===== config.mk =====
export PLATFORM = asap7
export DESIGN_NAME = jt2148_midi_rx
export DESIGN_NICKNAME = d
export VERILOG_FILES = /design/src/rtl/jt2148_pkg.sv /design/src/rtl/jt2148_fifo.sv /design/src/rtl/jt2148_midi_rx.sv
export SDC_FILE = /design/constraint.sdc
export NUM_CORES = 1
export LEC_CHECK = 0
export BUFFER_PORTS_ARGS = -buffer_cell BUFx3_ASAP7_75t_R
export CAP_MARGIN = 20
export CORE_MARGIN = 1
export CORE_UTILIZATION = 50
export CORNER = TC
export DETAILED_ROUTE_END_ITERATION = 12
export PLACE_DENSITY = 0.8
export SYNTH_ARGS = -nofsm -noshare
export SYNTH_HDL_FRONTEND = slang
export SYNTH_SLANG_ARGS = --single-unit

===== constraint.sdc =====
# times in ps, capacitances in fF
create_clock -name clk -period 390 [get_ports clk]
set_input_delay 78 -clock clk [delete_from_list [all_inputs] [get_ports clk]]
set_output_delay 78 -clock clk [all_outputs]
set_load 0.5 [all_outputs]

===== src/rtl/jt2148_pkg.sv =====
// Shared receiver FSM states and oversampling constants for the jt2148 MIDI UART.
package jt2148_pkg;

   localparam int OVS = 16;
   localparam int MID = 8;

   typedef enum logic [2:0] {
      ST_IDLE,
      ST_START,
      ST_DATA,
      ST_STOP,
      ST_BREAK
   } rx_state_e;

endpackage


===== src/rtl/jt2148_fifo.sv =====
// Generic FIFO with combinational head; a push into a full queue is dropped (ovr_o pulses)
// unless a pop lands in the same cycle, in which case both take effect.
module jt2148_fifo
   import jt2148_pkg::*;
#(
   parameter int DEPTH = 4,
   parameter int DW    = 8
) (
   input  logic          clk,
   input  logic          rst,
   input  logic          wr_vld_i,
   input  logic [DW-1:0] wr_dat_i,
   input  logic          rd_i,
   output logic [DW-1:0] rd_dat_o,
   output logic          rd_vld_o,
   output logic          ovr_o
);

   localparam int AW = (DEPTH > 1) ? $clog2(DEPTH) : 1;

   logic [DW-1:0] mem_q [DEPTH];
   logic [AW-1:0] wr_ptr_q, wr_ptr_d;
   logic [AW-1:0] rd_ptr_q, rd_ptr_d;
   logic [AW:0]   cnt_q, cnt_d;
   logic          full, do_rd, do_wr;

   function automatic logic [AW-1:0] ptr_inc(input logic [AW-1:0] p);
      return (p == AW'(DEPTH-1)) ? '0 : p + 1'b1;
   endfunction

   assign full     = (cnt_q == (AW+1)'(DEPTH));
   assign do_rd    = rd_i && (cnt_q != '0);
   assign do_wr    = wr_vld_i && (!full || do_rd);
   assign ovr_o    = wr_vld_i && full && !do_rd;
   assign rd_vld_o = (cnt_q != '0);
   assign rd_dat_o = mem_q[rd_ptr_q];

   always_comb begin
      wr_ptr_d = wr_ptr_q;
      rd_ptr_d = rd_ptr_q;
      cnt_d    = cnt_q;
      if (do_wr) wr_ptr_d = ptr_inc(wr_ptr_q);
      if (do_rd) rd_ptr_d = ptr_inc(rd_ptr_q);
      case ({do_wr, do_rd})
         2'b10:   cnt_d = cnt_q + 1'b1;
         2'b01:   cnt_d = cnt_q - 1'b1;
         default: cnt_d = cnt_q;
      endcase
   end

   // When full, wr_ptr equals rd_ptr: a coincident pop frees exactly the slot being written.
   always_ff @(posedge clk or posedge rst) begin
      if (rst) begin
         wr_ptr_q <= '0;
         rd_ptr_q <= '0;
         cnt_q    <= '0;
         for (int i = 0; i < DEPTH; i++) mem_q[i] <= '0;
      end else begin
         wr_ptr_q <= wr_ptr_d;
         rd_ptr_q <= rd_ptr_d;
         cnt_q    <= cnt_d;
         if (do_wr) mem_q[wr_ptr_q] <= wr_dat_i;
      end
   end

endmodule


===== src/rtl/jt2148_midi_rx.sv =====
// MIDI 8N1 receiver, 16x oversampled, feeding a receive queue; byte visible the clk after the stop sample.
// Queue is 4 deep with JT2148_RXFIFO_EN defined, otherwise a single holding register.
module jt2148_midi_rx
   import jt2148_pkg::*;
#(
   parameter int DIV = 8,
   parameter int DW  = 8
) (
   input  logic          clk,
   input  logic          rst,
   input  logic          midi_rx,
   input  logic          rd,
   input  logic          clr_err,
   input  logic          irq_en,
   output logic [DW-1:0] rx_data,
   output logic          rx_rdy,
   output logic          rx_ovr,
   output logic          rx_ferr,
   output logic          irq_n
);

`ifdef JT2148_RXFIFO_EN
   localparam int QDEPTH = 4;
`else
   localparam int QDEPTH = 1;
`endif
   localparam int PW = (DIV > 1) ? $clog2(DIV) : 1;
   localparam int BW = (DW > 1) ? $clog2(DW) : 1;

   logic          rx_s1_q, rx_s2_q, rx_prev_q;
   logic [PW-1:0] presc_q;
   logic          tick;
   rx_state_e     state_q, state_d;
   logic [3:0]    tick_cnt_q, tick_cnt_d;
   logic [BW-1:0] bit_cnt_q, bit_cnt_d;
   logic [DW-1:0] shift_q, shift_d;
   logic          push, ferr_set, ovr_set;
   logic          ovr_q, ferr_q;

   assign tick = (presc_q == PW'(DIV-1));

   always_ff @(posedge clk or posedge rst) begin
      if (rst) begin
         rx_s1_q    <= 1'b1;
         rx_s2_q    <= 1'b1;
         rx_prev_q  <= 1'b1;
         presc_q    <= '0;
         state_q    <= ST_IDLE;
         tick_cnt_q <= '0;
         bit_cnt_q  <= '0;
         shift_q    <= '0;
         ovr_q      <= 1'b0;
         ferr_q     <= 1'b0;
      end else begin
         rx_s1_q    <= midi_rx;
         rx_s2_q    <= rx_s1_q;
         rx_prev_q  <= rx_s2_q;
         presc_q    <= tick ? '0 : presc_q + 1'b1;
         state_q    <= state_d;
         tick_cnt_q <= tick_cnt_d;
         bit_cnt_q  <= bit_cnt_d;
         shift_q    <= shift_d;
         // A set wins over a coincident clear.
         ovr_q      <= ovr_set  | (ovr_q  & ~clr_err);
         ferr_q     <= ferr_set | (ferr_q & ~clr_err);
      end
   end

   always_comb begin
      state_d    = state_q;
      tick_cnt_d = tick_cnt_q;
      bit_cnt_d  = bit_cnt_q;
      shift_d    = shift_q;
      push       = 1'b0;
      ferr_set   = 1'b0;
      unique case (state_q)
         ST_IDLE: begin
            if (rx_prev_q && !rx_s2_q) begin
               tick_cnt_d = '0;
               state_d    = ST_START;
            end
         end
         ST_START: begin
            if (tick) begin
               tick_cnt_d = tick_cnt_q + 1'b1;
               if (tick_cnt_q == 4'(MID-1)) begin
                  tick_cnt_d = '0;
                  bit_cnt_d  = '0;
                  state_d    = rx_s2_q ? ST_IDLE : ST_DATA;
               end
            end
         end
         // The 4-bit tick counter wraps at OVS, so each bit period restarts it implicitly.
         ST_DATA: begin
            if (tick) begin
               tick_cnt_d = tick_cnt_q + 1'b1;
               if (tick_cnt_q == 4'(OVS-1)) begin
                  shift_d   = {rx_s2_q, shift_q[DW-1:1]};
                  bit_cnt_d = bit_cnt_q + 1'b1;
                  if (bit_cnt_q == BW'(DW-1)) state_d = ST_STOP;
               end
            end
         end
         ST_STOP: begin
            if (tick) begin
               tick_cnt_d = tick_cnt_q + 1'b1;
               if (tick_cnt_q == 4'(OVS-1)) begin
                  if (rx_s2_q) begin
                     push    = 1'b1;
                     state_d = ST_IDLE;
                  end else begin
                     ferr_set = 1'b1;
                     state_d  = ST_BREAK;
                  end
               end
            end
         end
         ST_BREAK: begin
            if (rx_s2_q) state_d = ST_IDLE;
         end
         default: state_d = ST_IDLE;
      endcase
   end

   jt2148_fifo #(
      .DEPTH (QDEPTH),
      .DW    (DW)
   ) u_rxq (
      .clk      (clk),
      .rst      (rst),
      .wr_vld_i (push),
      .wr_dat_i (shift_q),
      .rd_i     (rd),
      .rd_dat_o (rx_data),
      .rd_vld_o (rx_rdy),
      .ovr_o    (ovr_set)
   );

   assign rx_ovr  = ovr_q;
   assign rx_ferr = ferr_q;
   assign irq_n   = ~(irq_en & (rx_rdy | ovr_q | ferr_q));

endmodule


Yosys cells after proc, flatten, opt, wreduce, memory -nomap -nowiden
Index checks and enable logic that the tools add are counted.

Add/sub/neg operators: 7. $mul: 0. Divide/modulo/power cells: 0. Magnitude comparators: 3. Equality and inequality tests: 21. Shifts and indexed selects: 0. Mux-type cells: 37. Bitwise gates (word level): 9. Reductions and logical operators: 20.

Operator list (count): $mux W3 (15); $ne A2 B2 Y1 const B (9); $mux W4 (4); $mux W8 (2); $pmux W3 S5 (1); $pmux W4 S3 (1); $mux W1 (10); $eq A3 B3 Y1 const B (3); $reduce_and A9 Y1 (1); $bwmux W8 (1); $add A3 B1 Y3 const B (2); $eq A3 B2 Y1 const B (2); $logic_and A1 B1 Y1 (6); $pmux W3 S2 (1); $reduce_bool A2 Y1 (3); $reduce_and A5 Y1 (1); $add A4 B1 Y4 const B (1); $eq A2 B1 Y1 const B (2); $eq A4 B3 Y1 const B (1); $eq A4 B4 Y1 const B (1); $or A1 B1 Y1 (4); $pmux W2 S2 (1); $reduce_and A4 Y1 (1); $and A1 B1 Y1 (3); 16 further kinds (21).

Bits in registers: 38. Bits in latches: 0. RAM bits: 0. Bits in read-only memories: 0. Output and inout port bits: 12. Logic and storage cells: 111. Memories kept: 0.

Longest topological paths before layout
Gate-level depths: netlist of the first run.

Word-level depth: 7. Mapped depth: 6. Mapped depth without buffers: 5.

Hierarchy
A second synthesis of the first run with hierarchy kept.

Cell total of the unflattened synthesis: 185. Area, all modules: 27.892 um^2.

Modules (own cells, without submodules): jt2148_midi_rx (times used 1, cells an instance 134, area an instance 20.368 um^2); jt2148_fifo (times used 1, cells an instance 51, area an instance 7.523 um^2).

Least setup slack after synthesis of the first run
Ideal clock, no wire load.

Path type: register to register. From: register tick_cnt_q[0]. To: register u_rxq.mem_q[0] (netlist bit). Library setup time: 25.1 ps. Arrival: 259.7 ps. Setup slack: 105.2 ps. Cell stages (with the launch flop): 6. Path buffers: 0. Period minus slack after synthesis: 284.8 ps. Cells stage by stage: DFFASRHQNx1 > OR3x1 > OR3x2 > OR4x1 > AND2x2 > AOI21x1.

Longest elaborated chain between the ends: 5.

Ends and longest elaborated chain: start, declared (RTL line jt2148_midi_rx.sv:34) `logic [3:0] tick_cnt_q, tick_cnt_d;`; start signal, assigned (RTL line jt2148_midi_rx.sv:60) `tick_cnt_q <= tick_cnt_d;`; $eq A4 B4 Y1 (RTL line jt2148_midi_rx.sv:107) `if (tick_cnt_q == 4'(OVS-1)) begin`; $mux W1 (RTL line jt2148_midi_rx.sv:107); $mux W1 (RTL line jt2148_midi_rx.sv:105) `if (tick) begin`; $mux W1 (RTL line jt2148_midi_rx.sv:76) `unique case (state_q)`; $logic_and A1 B1 Y1 (RTL line jt2148_fifo.sv:33) `assign do_wr = wr_vld_i && (!full || do_rd);`; end signal, assigned by index (RTL line jt2148_fifo.sv:62) `if (do_wr) mem_q[wr_ptr_q] <= wr_dat_i;`; end, declared (RTL line jt2148_fifo.sv:21) `logic [DW-1:0] mem_q [DEPTH];`.

No other way between the ends. A chain may end at the register's enable or synchronous reset.

Final worst setup path of the first run
From: register tick_cnt_q[0]. To: register shift_q[7].

Longest elaborated chain between the ends: 2.

Ends and longest elaborated chain: $eq A4 B4 Y1 (RTL line jt2148_midi_rx.sv:97) `if (tick_cnt_q == 4'(OVS-1)) begin`; $reduce_and A3 Y1 (no line); end signal, assigned (RTL line jt2148_midi_rx.sv:62) `shift_q <= shift_d;`; end, declared (RTL line jt2148_midi_rx.sv:36) `logic [DW-1:0] shift_q, shift_d;`.

No other way between the ends.

==> results of run 1 <==
==> cells by family (layout without fill, tap and decap cells) <==
family	Yosys count	count (layout)
xor gates and xnor gates	1	1
AOI/OAI and AO/OA	43	43
buffers and inverters	28	50
other	1	36
and+or+nand+nor	65	65
DFF	36	36
==> cell type report <==
type,instances,area (um^2),area share
Sequential cell,36,13.6,0.437
Multi-Input combinational cell,109,11.2,0.358
Timing Repair Buffer,18,1.57,0.0504
Tie cell,36,1.57,0.0504
Tap cell,52,1.52,0.0486
Inverter,25,1.09,0.0350
Clock buffer,7,0.642,0.0206
==> routing by layer <==
layer	up-vias	global-route usage	wire, um
M7	-	0	0
M6	0	0	0
M5	0	0.0238	11
M4	15	0.0176	24
M3	69	0.123	199
M2	926	0.131	148
M1	657	-	-
==> synth_stat cells, types with 2 or more instances <==
cell type    count
AND2x2          19
AND3x1           5
AO21x1           6
AOI21x1         18
BUFx2            2
DFFASRHQNx1     36
INVx1           25
NAND2x1          7
NOR2x1           6
NOR3x1           3
OA211x2          2
OA21x2           6
OAI21x1          8
OR3x1           10
OR3x2            3
OR4x1            7
==> metrics by stage <==
| step | power [mW] | instance area [um^2] |
|---|---|---|
| final | 0.239 | 31.2 |
| after global routing | 0.248 | 31.2 |
| after CTS | 0.240 | 31.2 |
| after detailed placement | 0.182 | 30.6 |
| after global placement | 0.181 | 30.6 |
| after floorplan | 0.173 | 27.7 |
==> power groups by stage <==
stage,Clock [mW],Combinational [mW],Sequential [mW]
after floorplan,0,0.0760,0.0972
after global routing,0.0625,0.0805,0.105
after detailed placement,0,0.0763,0.106
final,0.0592,0.0763,0.103
after global placement,0,0.0755,0.106
after CTS,0.0604,0.0765,0.103
==> worst max-delay path by stage <==
stage | cells after the start | endpoint
floorplan | 5 | u_rxq.mem_q[0]
finish | 5 | shift_q[7]
CTS | 5 | shift_q[7]
global placement | 5 | u_rxq.mem_q[7]
global route | 5 | shift_q[7]
detailed placement | 5 | u_rxq.mem_q[0]
==> state kept, by name, summed over array words and instances (netlist names) <==
signal       cells
shift_q          8
rx_s1_q          1
rx_ferr          1
state_q          3
rx_prev_q        1
u_rxq.cnt_q      2
rx_s2_q          1
rx_ovr           1
tick_cnt_q       4
presc_q          3
bit_cnt_q        3
u_rxq.mem_q      8
==> worst max-delay path, cell delays in order (launching register included) <==
cell and delay (ps):
DFFASRHQNx1 84, OR3x1 50, OR3x2 47, OR3x1 62, NAND2x1 22, OA21x2 24
==> results.sh, run 1 <==
export IMPL_nFillCells=284
export IMPL_period_minus_slack_ps=307
export IMPL_crit_type="reg -> reg"
export IMPL_grt_pass1_vias=1602
export IMPL_period_share=0.788
export IMPL_grt_max_degree=20
export IMPL_ant_nets=0
export IMPL_cts_tree="built"
export IMPL_syn2layout_area_growth_pct=19.2
export IMPL_fmax_mhz=3260
export IMPL_clkSinkCount=36
export IMPL_post_route_util=0.619
export IMPL_reg2reg_depth=5
export IMPL_internal_power_mw=0.148
export IMPL_dr_total_vias=1667
export IMPL_cts_resized=0
export IMPL_gr_total_overflow=0
export IMPL_die_area_um2=85.3
export IMPL_clockBufferDepth=2
export IMPL_ys_seq_elements=36
export IMPL_power_density_nw_per_um2=7660
export IMPL_synth_fa_ha_area_frac=0
export IMPL_fp_dieW_um=9.24
export IMPL_hold_viol=0
export IMPL_synthSimpleGateAreaFrac=0.236
export IMPL_cts_setup_buffers=0
export IMPL_cp_startpoint="tick_cnt_q[0]"
export IMPL_drc=0
export IMPL_max_vdd_ir_drop_mv=1.89
export IMPL_yosys_warnings=1
export IMPL_yosys_top_cells_area="DFFASRHQNx1 (52%), AOI21x1 (8.0%), AND2x2 (6.3%)"
export IMPL_rsz0062_at_grt="false"
export IMPL_ios=18
export IMPL_p_sw_mw=0.0914
export IMPL_die_h_um=9.24
export IMPL_clk_latency_ps=51
export IMPL_wl_um=383
export IMPL_critPathCaptureType="flip-flop"
export IMPL_synth_compound_area_frac=0.184
export IMPL_cp_required_ps=424
export IMPL_syn_avg_cell_area_um2=0.150
export IMPL_pre_cts_ws_ps=87.1
export IMPL_power_frac_seq=0.433
export IMPL_cp_arrival_ps=342
export IMPL_r2r_slack_ps=83
export IMPL_yosys_cell_types_count=27
export IMPL_synth_top_cell_area_share=0.521
export IMPL_finalNetCount=237
export IMPL_slew_violations=0
export IMPL_outcome="finished clean"
export IMPL_crit_path_start_kind="flip-flop"
export IMPL_maxCapViolations=0
export IMPL_synth_main_ff_cell="DFFASRHQNx1"
export IMPL_worstReg2RegStart="tick_cnt_q[0]"
export IMPL_syn_inst=174
export IMPL_synth_comb_area_leader="simple AND/OR/NAND/NOR gates"
export IMPL_finalClockSkew_ps=4.44
export IMPL_yosys_area_top_type="DFFASRHQNx1"
export IMPL_p_comb_frac=0.319
export IMPL_instances_no_fill=283
export IMPL_grt_pass1_wl_um=677
export IMPL_rr_endpoint="shift_q[7]"
export IMPL_yosysSeqAreaShare=0.521
export IMPL_switching_share=0.382
export IMPL_clk_pin_slew_worst_paths_ps=30
export IMPL_netlist_area_um2=26.2
export IMPL_report_final_setup_viol=0
export IMPL_min_from="midi_rx"
export IMPL_cts_root_buf="BUFx2"
export IMPL_most_common_layout_cells="DFFASRHQNx1 (36), TIEHIx1 (36), INVx1 (25)"
export IMPL_wl_per_cell_um=1.35
export IMPL_critPathMaxFanout=9
export IMPL_p_leak_nw=23.7
export IMPL_diodes=0
export IMPL_drt_iter0_markers=29
export IMPL_hold_path_end="rx_s1_q"
export IMPL_num_rows=26
export IMPL_holdPathStages=1
export IMPL_coreArea_um2=50.4
export IMPL_htreeDepth=2
export IMPL_vias_per_cell=5.89
export IMPL_async_flop_share=1.00
export IMPL_numPortBuffers=17
export IMPL_postLayoutSetupSlackWorst_ps=82.8
export IMPL_pwr_share_clk=0.248
export IMPL_drive_gt1_frac=0.260
export IMPL_tns_ps=0
export IMPL_dp_cells=276
export IMPL_gp_congestion=0.517
export IMPL_timing_hold_ws_ps=21.2
export IMPL_first_pass_iters=3
export IMPL_relSlewSlack=0.496
export IMPL_grt_use_total=0.0606
export IMPL_cts_made_buffers=5
export IMPL_start_util=0.519
export IMPL_hold_path_class="in -> reg"
export IMPL_worst_slew_pin_transition_ps=161
export IMPL_hpwl_um=300
export IMPL_ctsHoldBuffers=0
export IMPL_synth_xor_area_share=0.00612
Note: power is estimated with default switching activity, not from simulation.
==> run 2: changes to the inputs <==
--- a/config.mk
+++ b/config.mk
@@ -11,7 +11,7 @@
 export CORE_UTILIZATION = 50
 export CORNER = TC
 export DETAILED_ROUTE_END_ITERATION = 12
-export PLACE_DENSITY = 0.8
+export PLACE_DENSITY = 0.82
 export SYNTH_ARGS = -nofsm -noshare
 export SYNTH_HDL_FRONTEND = slang
 export SYNTH_SLANG_ARGS = --single-unit
==> constraint.sdc (replaced) <==
# times in ps, capacitances in fF
create_clock -name clk -period 270 [get_ports clk]
set_input_delay 54 -clock clk [delete_from_list [all_inputs] [get_ports clk]]
set_output_delay 54 -clock clk [all_outputs]
set_load 0.5 [all_outputs]
==> results.sh, run 2 (synthesis gave the netlist of run 1 again) <==
export IMPL_crit_chain="OR3x2 -> OR3x2 -> OR4x2 -> AND2x2 -> AOI21x1"
export IMPL_maxCapViolations=0
export IMPL_clk_pin_slew_worst_paths_ps=33
export IMPL_violations="negative setup slack"
export IMPL_numPortBuffers=17
export IMPL_drc=0
export IMPL_syn2layout_area_growth_pct=27.6
export IMPL_report_final_setup_viol=8
export IMPL_power_frac_seq=0.364
export IMPL_crit_path_start_kind="flip-flop"
export IMPL_clockBufferDepth=2
export IMPL_relSlewSlack=0.796
export IMPL_p_comb_frac=0.396
export IMPL_hold_viol=0
export IMPL_coreArea_um2=50.4
export IMPL_slowest_delay_ps=67
export IMPL_htreeDepth=2
export IMPL_ant_nets=0
export IMPL_die_area_um2=85.3
export IMPL_dr_total_vias=1744
export IMPL_fmax_mhz=3660
export IMPL_worst_slew_pin_transition_ps=65.3
export IMPL_fp_dieW_um=9.24
export IMPL_drt_iter0_markers=24
export IMPL_tns_ps=-15.7
export IMPL_switching_share=0.374
export IMPL_hold_path_class="in -> reg"
export IMPL_grt_pass1_vias=1649
export IMPL_cts_setup_buffers=0
export IMPL_postPlaceCellArea_um2=32.6
export IMPL_first_pass_iters=3
export IMPL_rsz0062_at_grt="true"
export IMPL_period_minus_slack_ps=273
export IMPL_clkSinkCount=36
export IMPL_clk_latency_ps=52
export IMPL_cpMostUsedCell="OR3x2"
export IMPL_slew_violations=0
export IMPL_finalClockSkew_ps=4.67
export IMPL_num_rows=26
export IMPL_wl_um=409
export IMPL_die_h_um=9.24
export IMPL_period_share=1.01
export IMPL_gp_congestion=0.529
export IMPL_outcome="finished, violations left"
export IMPL_max_vdd_ir_drop_mv=3.77
export IMPL_instances_no_fill=307
export IMPL_top_regs="shift_q x8, u_rxq.mem_q x8, tick_cnt_q x4"
export IMPL_p_sw_mw=0.143
export IMPL_grt_pass1_wl_um=719
export IMPL_critPathMaxFanout=8
export IMPL_drive_gt1_frac=0.333
export IMPL_cp_required_ps=303
export IMPL_gr_total_overflow=0
export IMPL_cts_made_buffers=5
export IMPL_grt_use_total=0.0649
export IMPL_hpwl_um=322
export IMPL_ios=18
export IMPL_cts_tree="built"
export IMPL_grt_max_degree=37
export IMPL_vias_per_cell=5.68
export IMPL_diodes=0
export IMPL_postLayoutSetupSlackWorst_ps=-2.95
export IMPL_crit_path_top_delay_cell="DFFASRHQNx1"
export IMPL_power_density_nw_per_um2=11400
export IMPL_dp_cells=298
export IMPL_fin_area_um2=33.4
export IMPL_cp_arrival_ps=306
export IMPL_most_common_layout_cells="BUFx3 (38), DFFASRHQNx1 (36), TIEHIx1 (36)"
export IMPL_pwr_share_clk=0.240
export IMPL_wl_per_cell_um=1.33
export IMPL_finalNetCount=260
export IMPL_post_route_util=0.663
export IMPL_internal_power_mw=0.239
export IMPL_cts_root_buf="BUFx2"
export IMPL_start_util=0.519
export IMPL_crit_type="reg -> reg"
export IMPL_layout_commonest_cell="BUFx3"
export IMPL_p_leak_nw=27.9
export IMPL_critPathCaptureType="flip-flop"
run 2: cell types whose count changed in the layout (fill, tap and decap cells not counted):
cell	delta
BUFx6f	+2
OR4x1	-1
BUFx2	+1
OR4x2	+1
BUFx3	+20
INVx3	+1
run 2: cell type report:
| cell class | count | area (um^2) |
|---|---|---|
| Fill cell | 255 | 17.0 |
| Sequential cell | 36 | 13.6 |
| Multi-Input combinational cell | 109 | 11.2 |
| Timing Repair Buffer | 41 | 3.69 |
| Tie cell | 36 | 1.57 |
| Tap cell | 52 | 1.52 |
| Inverter | 25 | 1.09 |
| Clock buffer | 7 | 0.642 |
| Clock inverter | 1 | 0.0729 |
run 2: final timing paths:
path,from,slack (ps),cells past startpoint,to
max,presc_q[1],-3,5,u_rxq.mem_q[4]
min,clr_err,5,2,rx_ferr
max reg2reg,presc_q[1],-3,5,u_rxq.mem_q[4]
min reg2reg,rx_s1_q,46,1,rx_s2_q
max in group asynchronous,rst,205,3,rx_prev_q
min in group asynchronous,rst,20,3,rx_ovr
run 2: power by group through the flow:
stage / sequential (mW) / clock [mW] / combinational, mW
6_report: 0.139 / 0.0913 / 0.151
5_1_grt: 0.140 / 0.0956 / 0.159
4_1_cts: 0.139 / 0.0920 / 0.151
3_5_place_dp: 0.143 / 0 / 0.150
3_3_place_gp: 0.142 / 0 / 0.149
2_1_floorplan: 0.140 / 0 / 0.110
run 2: worst max-delay path, delay by kind of cell, from the launching register on:
family | cells | cell delay, ps
and+or+nand+nor | 4 | 172
DFF | 1 | 67
AOI/OAI and AO/OA | 1 | 12
run 2: per-layer routing:
metal / track usage / up-vias / share of wire / wire length, um
M1: - / 704 / - / -
M2: 0.148 / 942 / 0.39 / 158
M3: 0.128 / 86 / 0.51 / 208
M4: 0.0252 / 12 / 0.086 / 35
M5: 0.0144 / 0 / 0.017 / 7
M6: 0 / 0 / 0 / 0
M7: 0 / - / 0 / 0
run 2: metrics by stage:
stage	total power [mW]	setup slack (ps)	hold WS, ps
3_3_place_gp	0.292	-1.15	47.4
4_1_cts	0.382	-4.22	4.11
2_1_floorplan	0.250	-12.1	43.6
6_report	0.381	-2.95	4.89
3_5_place_dp	0.293	-8.53	48.2
5_1_grt	0.394	-11.5	2.25
run 2: repair_timing:
item	4_1_cts	5_1_grt
endpoints found under the setup margin	9	12
gates resized for setup	1	0
pin swaps	5	2
hold endpoints to repair	1	0
hold buffers	1	0
==> run 3: changes to the inputs <==
--- a/config.mk
+++ b/config.mk
@@ -12,6 +12,10 @@
 export CORNER = TC
 export DETAILED_ROUTE_END_ITERATION = 12
 export PLACE_DENSITY = 0.82
+export REMOVE_ABC_BUFFERS = 1
+export SLEW_MARGIN = 20
 export SYNTH_ARGS = -nofsm -noshare
 export SYNTH_HDL_FRONTEND = slang
+export SYNTH_HIERARCHICAL = 1
+export SYNTH_MINIMUM_KEEP_SIZE = 0
 export SYNTH_SLANG_ARGS = --single-unit
==> results.sh, run 3 <==
export IMPL_p_sw_mw=0.163
export IMPL_die_area_um2=89.6
export IMPL_post_route_util=0.656
export IMPL_cpMostUsedCell="OR4x1"
export IMPL_switching_share=0.378
export IMPL_fmax_mhz=3750
export IMPL_pwr_share_clk=0.223
export IMPL_worst_slew_pin_transition_ps=114
export IMPL_clk_latency_ps=52
export IMPL_period_share=0.987
export IMPL_grt_pass1_vias=1790
export IMPL_die_h_um=9.47
export IMPL_drc=0
export IMPL_synth_top_cell_area_share=0.489
export IMPL_cts_root_buf="BUFx2"
export IMPL_yosysMostFrequentCell="DFFASRHQNx1"
export IMPL_slew_violations=0
export IMPL_num_rows=27
export IMPL_hpwl_um=329
export IMPL_first_pass_iters=3
export IMPL_crit_chain="BUFx3 -> OR4x1 -> AND4x1 -> OR4x1 -> NOR2x1 -> AO21x2"
export IMPL_grt_pass1_wl_um=763
export IMPL_cp_arrival_ps=302
export IMPL_netlist_area_um2=27.9
export IMPL_relSlewSlack=0.643
export IMPL_period_minus_slack_ps=267
export IMPL_power_density_nw_per_um2=12200
export IMPL_synth_main_ff_cell="DFFASRHQNx1"
export IMPL_report_final_setup_viol=0
export IMPL_cp_required_ps=305
export IMPL_path_buf_inv=1
export IMPL_finalNetCount=279
export IMPL_async_flop_share=1.00
export IMPL_yosys_top_cells_area="DFFASRHQNx1 (49%), OA21x2 (7.3%), INVx1 (4.7%)"
export IMPL_dr_total_vias=1923
export IMPL_grt_max_degree=16
export IMPL_nFillCells=278
export IMPL_syn2layout_area_growth_pct=26.9
export IMPL_drt_iter0_markers=44
export IMPL_crit_path_start_kind="flip-flop"
export IMPL_finalClockSkew_ps=4.49
export IMPL_yosys_cell_types_count=37
export IMPL_tns_ps=0
export IMPL_wl_per_cell_um=1.34
export IMPL_maxCapViolations=0
export IMPL_rsz0062_at_grt="true"
export IMPL_ios=18
export IMPL_gp_congestion=0.509
export IMPL_critPathMaxFanout=4
export IMPL_yosys_area_top_type="DFFASRHQNx1"
export IMPL_clkSinkCount=36
export IMPL_cts_tree="built"
export IMPL_syn_inst=185
export IMPL_clockBufferDepth=2
export IMPL_crit_type="reg -> reg"
export IMPL_yosysSeqAreaShare=0.489
export IMPL_wl_um=438
export IMPL_top_regs="shift_q x8, u_rxq/mem_q x8, tick_cnt_q x4"
export IMPL_p_leak_nw=29.8
export IMPL_ant_nets=0
export IMPL_crit_family="simple AND/OR/NAND/NOR gates"
export IMPL_crit_path_top_delay_cell="DFFASRHQNx1"
export IMPL_max_vdd_ir_drop_mv=4.15
export IMPL_critPathCaptureType="flip-flop"
export IMPL_hold_path_class="in -> async"
export IMPL_layout_commonest_cell="BUFx3"
export IMPL_yosys_warnings=33
export IMPL_start_util=0.517
export IMPL_cts_made_buffers=5
export IMPL_most_common_layout_cells="BUFx3 (50), DFFASRHQNx1 (36), TIEHIx1 (36)"
export IMPL_gr_total_overflow=0
export IMPL_p_comb_frac=0.462
export IMPL_postPlaceCellArea_um2=33.4
export IMPL_fin_area_um2=35.4
export IMPL_drive_gt1_frac=0.391
export IMPL_hold_viol=0
export IMPL_coreArea_um2=53.9
export IMPL_vias_per_cell=5.86
export IMPL_ys_seq_elements=36
export IMPL_grt_use_total=0.0664
export IMPL_syn_avg_cell_area_um2=0.151
export IMPL_diodes=0
export IMPL_clk_pin_slew_worst_paths_ps=32
export IMPL_power_frac_seq=0.315
export IMPL_synth_top_cells_by_count="DFFASRHQNx1 (36), INVx1 (30), OA21x2 (20)"
export IMPL_htreeDepth=2
export IMPL_numPortBuffers=17
export IMPL_outcome="finished clean"
export IMPL_fp_dieW_um=9.47
export IMPL_internal_power_mw=0.268
export IMPL_timing_hold_ws_ps=11.4
export IMPL_slowest_delay_ps=69
==> run 3: metal layers <==
layer	wire (um)	track usage
M7	0	0
M5	12	0.0222
M6	0	0
M4	44	0.0241
M3	229	0.141
M2	151	0.136
==> run 3: area by class of cell <==
type / count / area, um^2 / share of cell area
Timing Repair Buffer: 53 / 4.74 / 0.134
Clock inverter: 1 / 0.0729 / 0.00206
Tie cell: 36 / 1.57 / 0.0445
Clock buffer: 7 / 0.714 / 0.0202
Inverter: 35 / 1.71 / 0.0482
Tap cell: 54 / 1.57 / 0.0445
Multi-Input combinational cell: 106 / 11.4 / 0.321
Sequential cell: 36 / 13.6 / 0.386
==> run 3: logic make-up (layout without fill, tap and decap cells) <==
logic type / Yosys count / in the layout / synth area share
buffers and inverters: 42 / 96 / 0.109
XOR/XNOR: 1 / 1 / 0.00575
AND/OR/NAND/NOR: 51 / 51 / 0.178
other: 2 / 36 / 0.00314
AO/OA/AOI/OAI: 53 / 54 / 0.214
flip-flops: 36 / 36 / 0.489
==> run 3: power by group through the flow <==
stage,logic (mW),clock network (mW),registers (mW)
2_1_floorplan,0.100,0,0.156
3_3_place_gp,0.178,0,0.139
3_5_place_dp,0.179,0,0.139
4_1_cts,0.187,0.0975,0.135
5_1_grt,0.206,0.102,0.137
6_report,0.199,0.0960,0.136
==> run 3: path summary, 6_finish.rpt <==
kind | startpoint | endpoint | slack (ps) | cells past startpoint
max in group asynchronous | rst | tick_cnt_q[1] | 165 | 3
worst max register to register | tick_cnt_q[1] | state_q[2] | 3 | 6
worst min register to register | rx_s1_q | rx_s2_q | 46 | 1
worst min-delay path | rst | u_rxq/cnt_q[0] | 11 | 2
min in group clk | midi_rx | rx_s1_q | 13 | 2
worst max-delay path | tick_cnt_q[1] | state_q[2] | 3 | 6
==> run 3: repair_timing <==
item                                    in CTS  in global routing
endpoints found under the setup margin      12                  9
hold endpoints to repair                     1                  0
gates resized for setup                      0                  2
pin swaps                                    1                  6
hold buffers                                 1                  0
setup buffers                                4                  5
cloned                                       1                  0
==> run 3: per-stage QoR <==
stage,power (mW),worst slack (ps),instances
2_1_floorplan,0.256,-61.6,212
3_3_place_gp,0.317,-1.60,309
3_5_place_dp,0.318,-3.91,309
4_1_cts,0.420,0.642,323
5_1_grt,0.445,-3.02,328
6_report,0.430,3.43,328
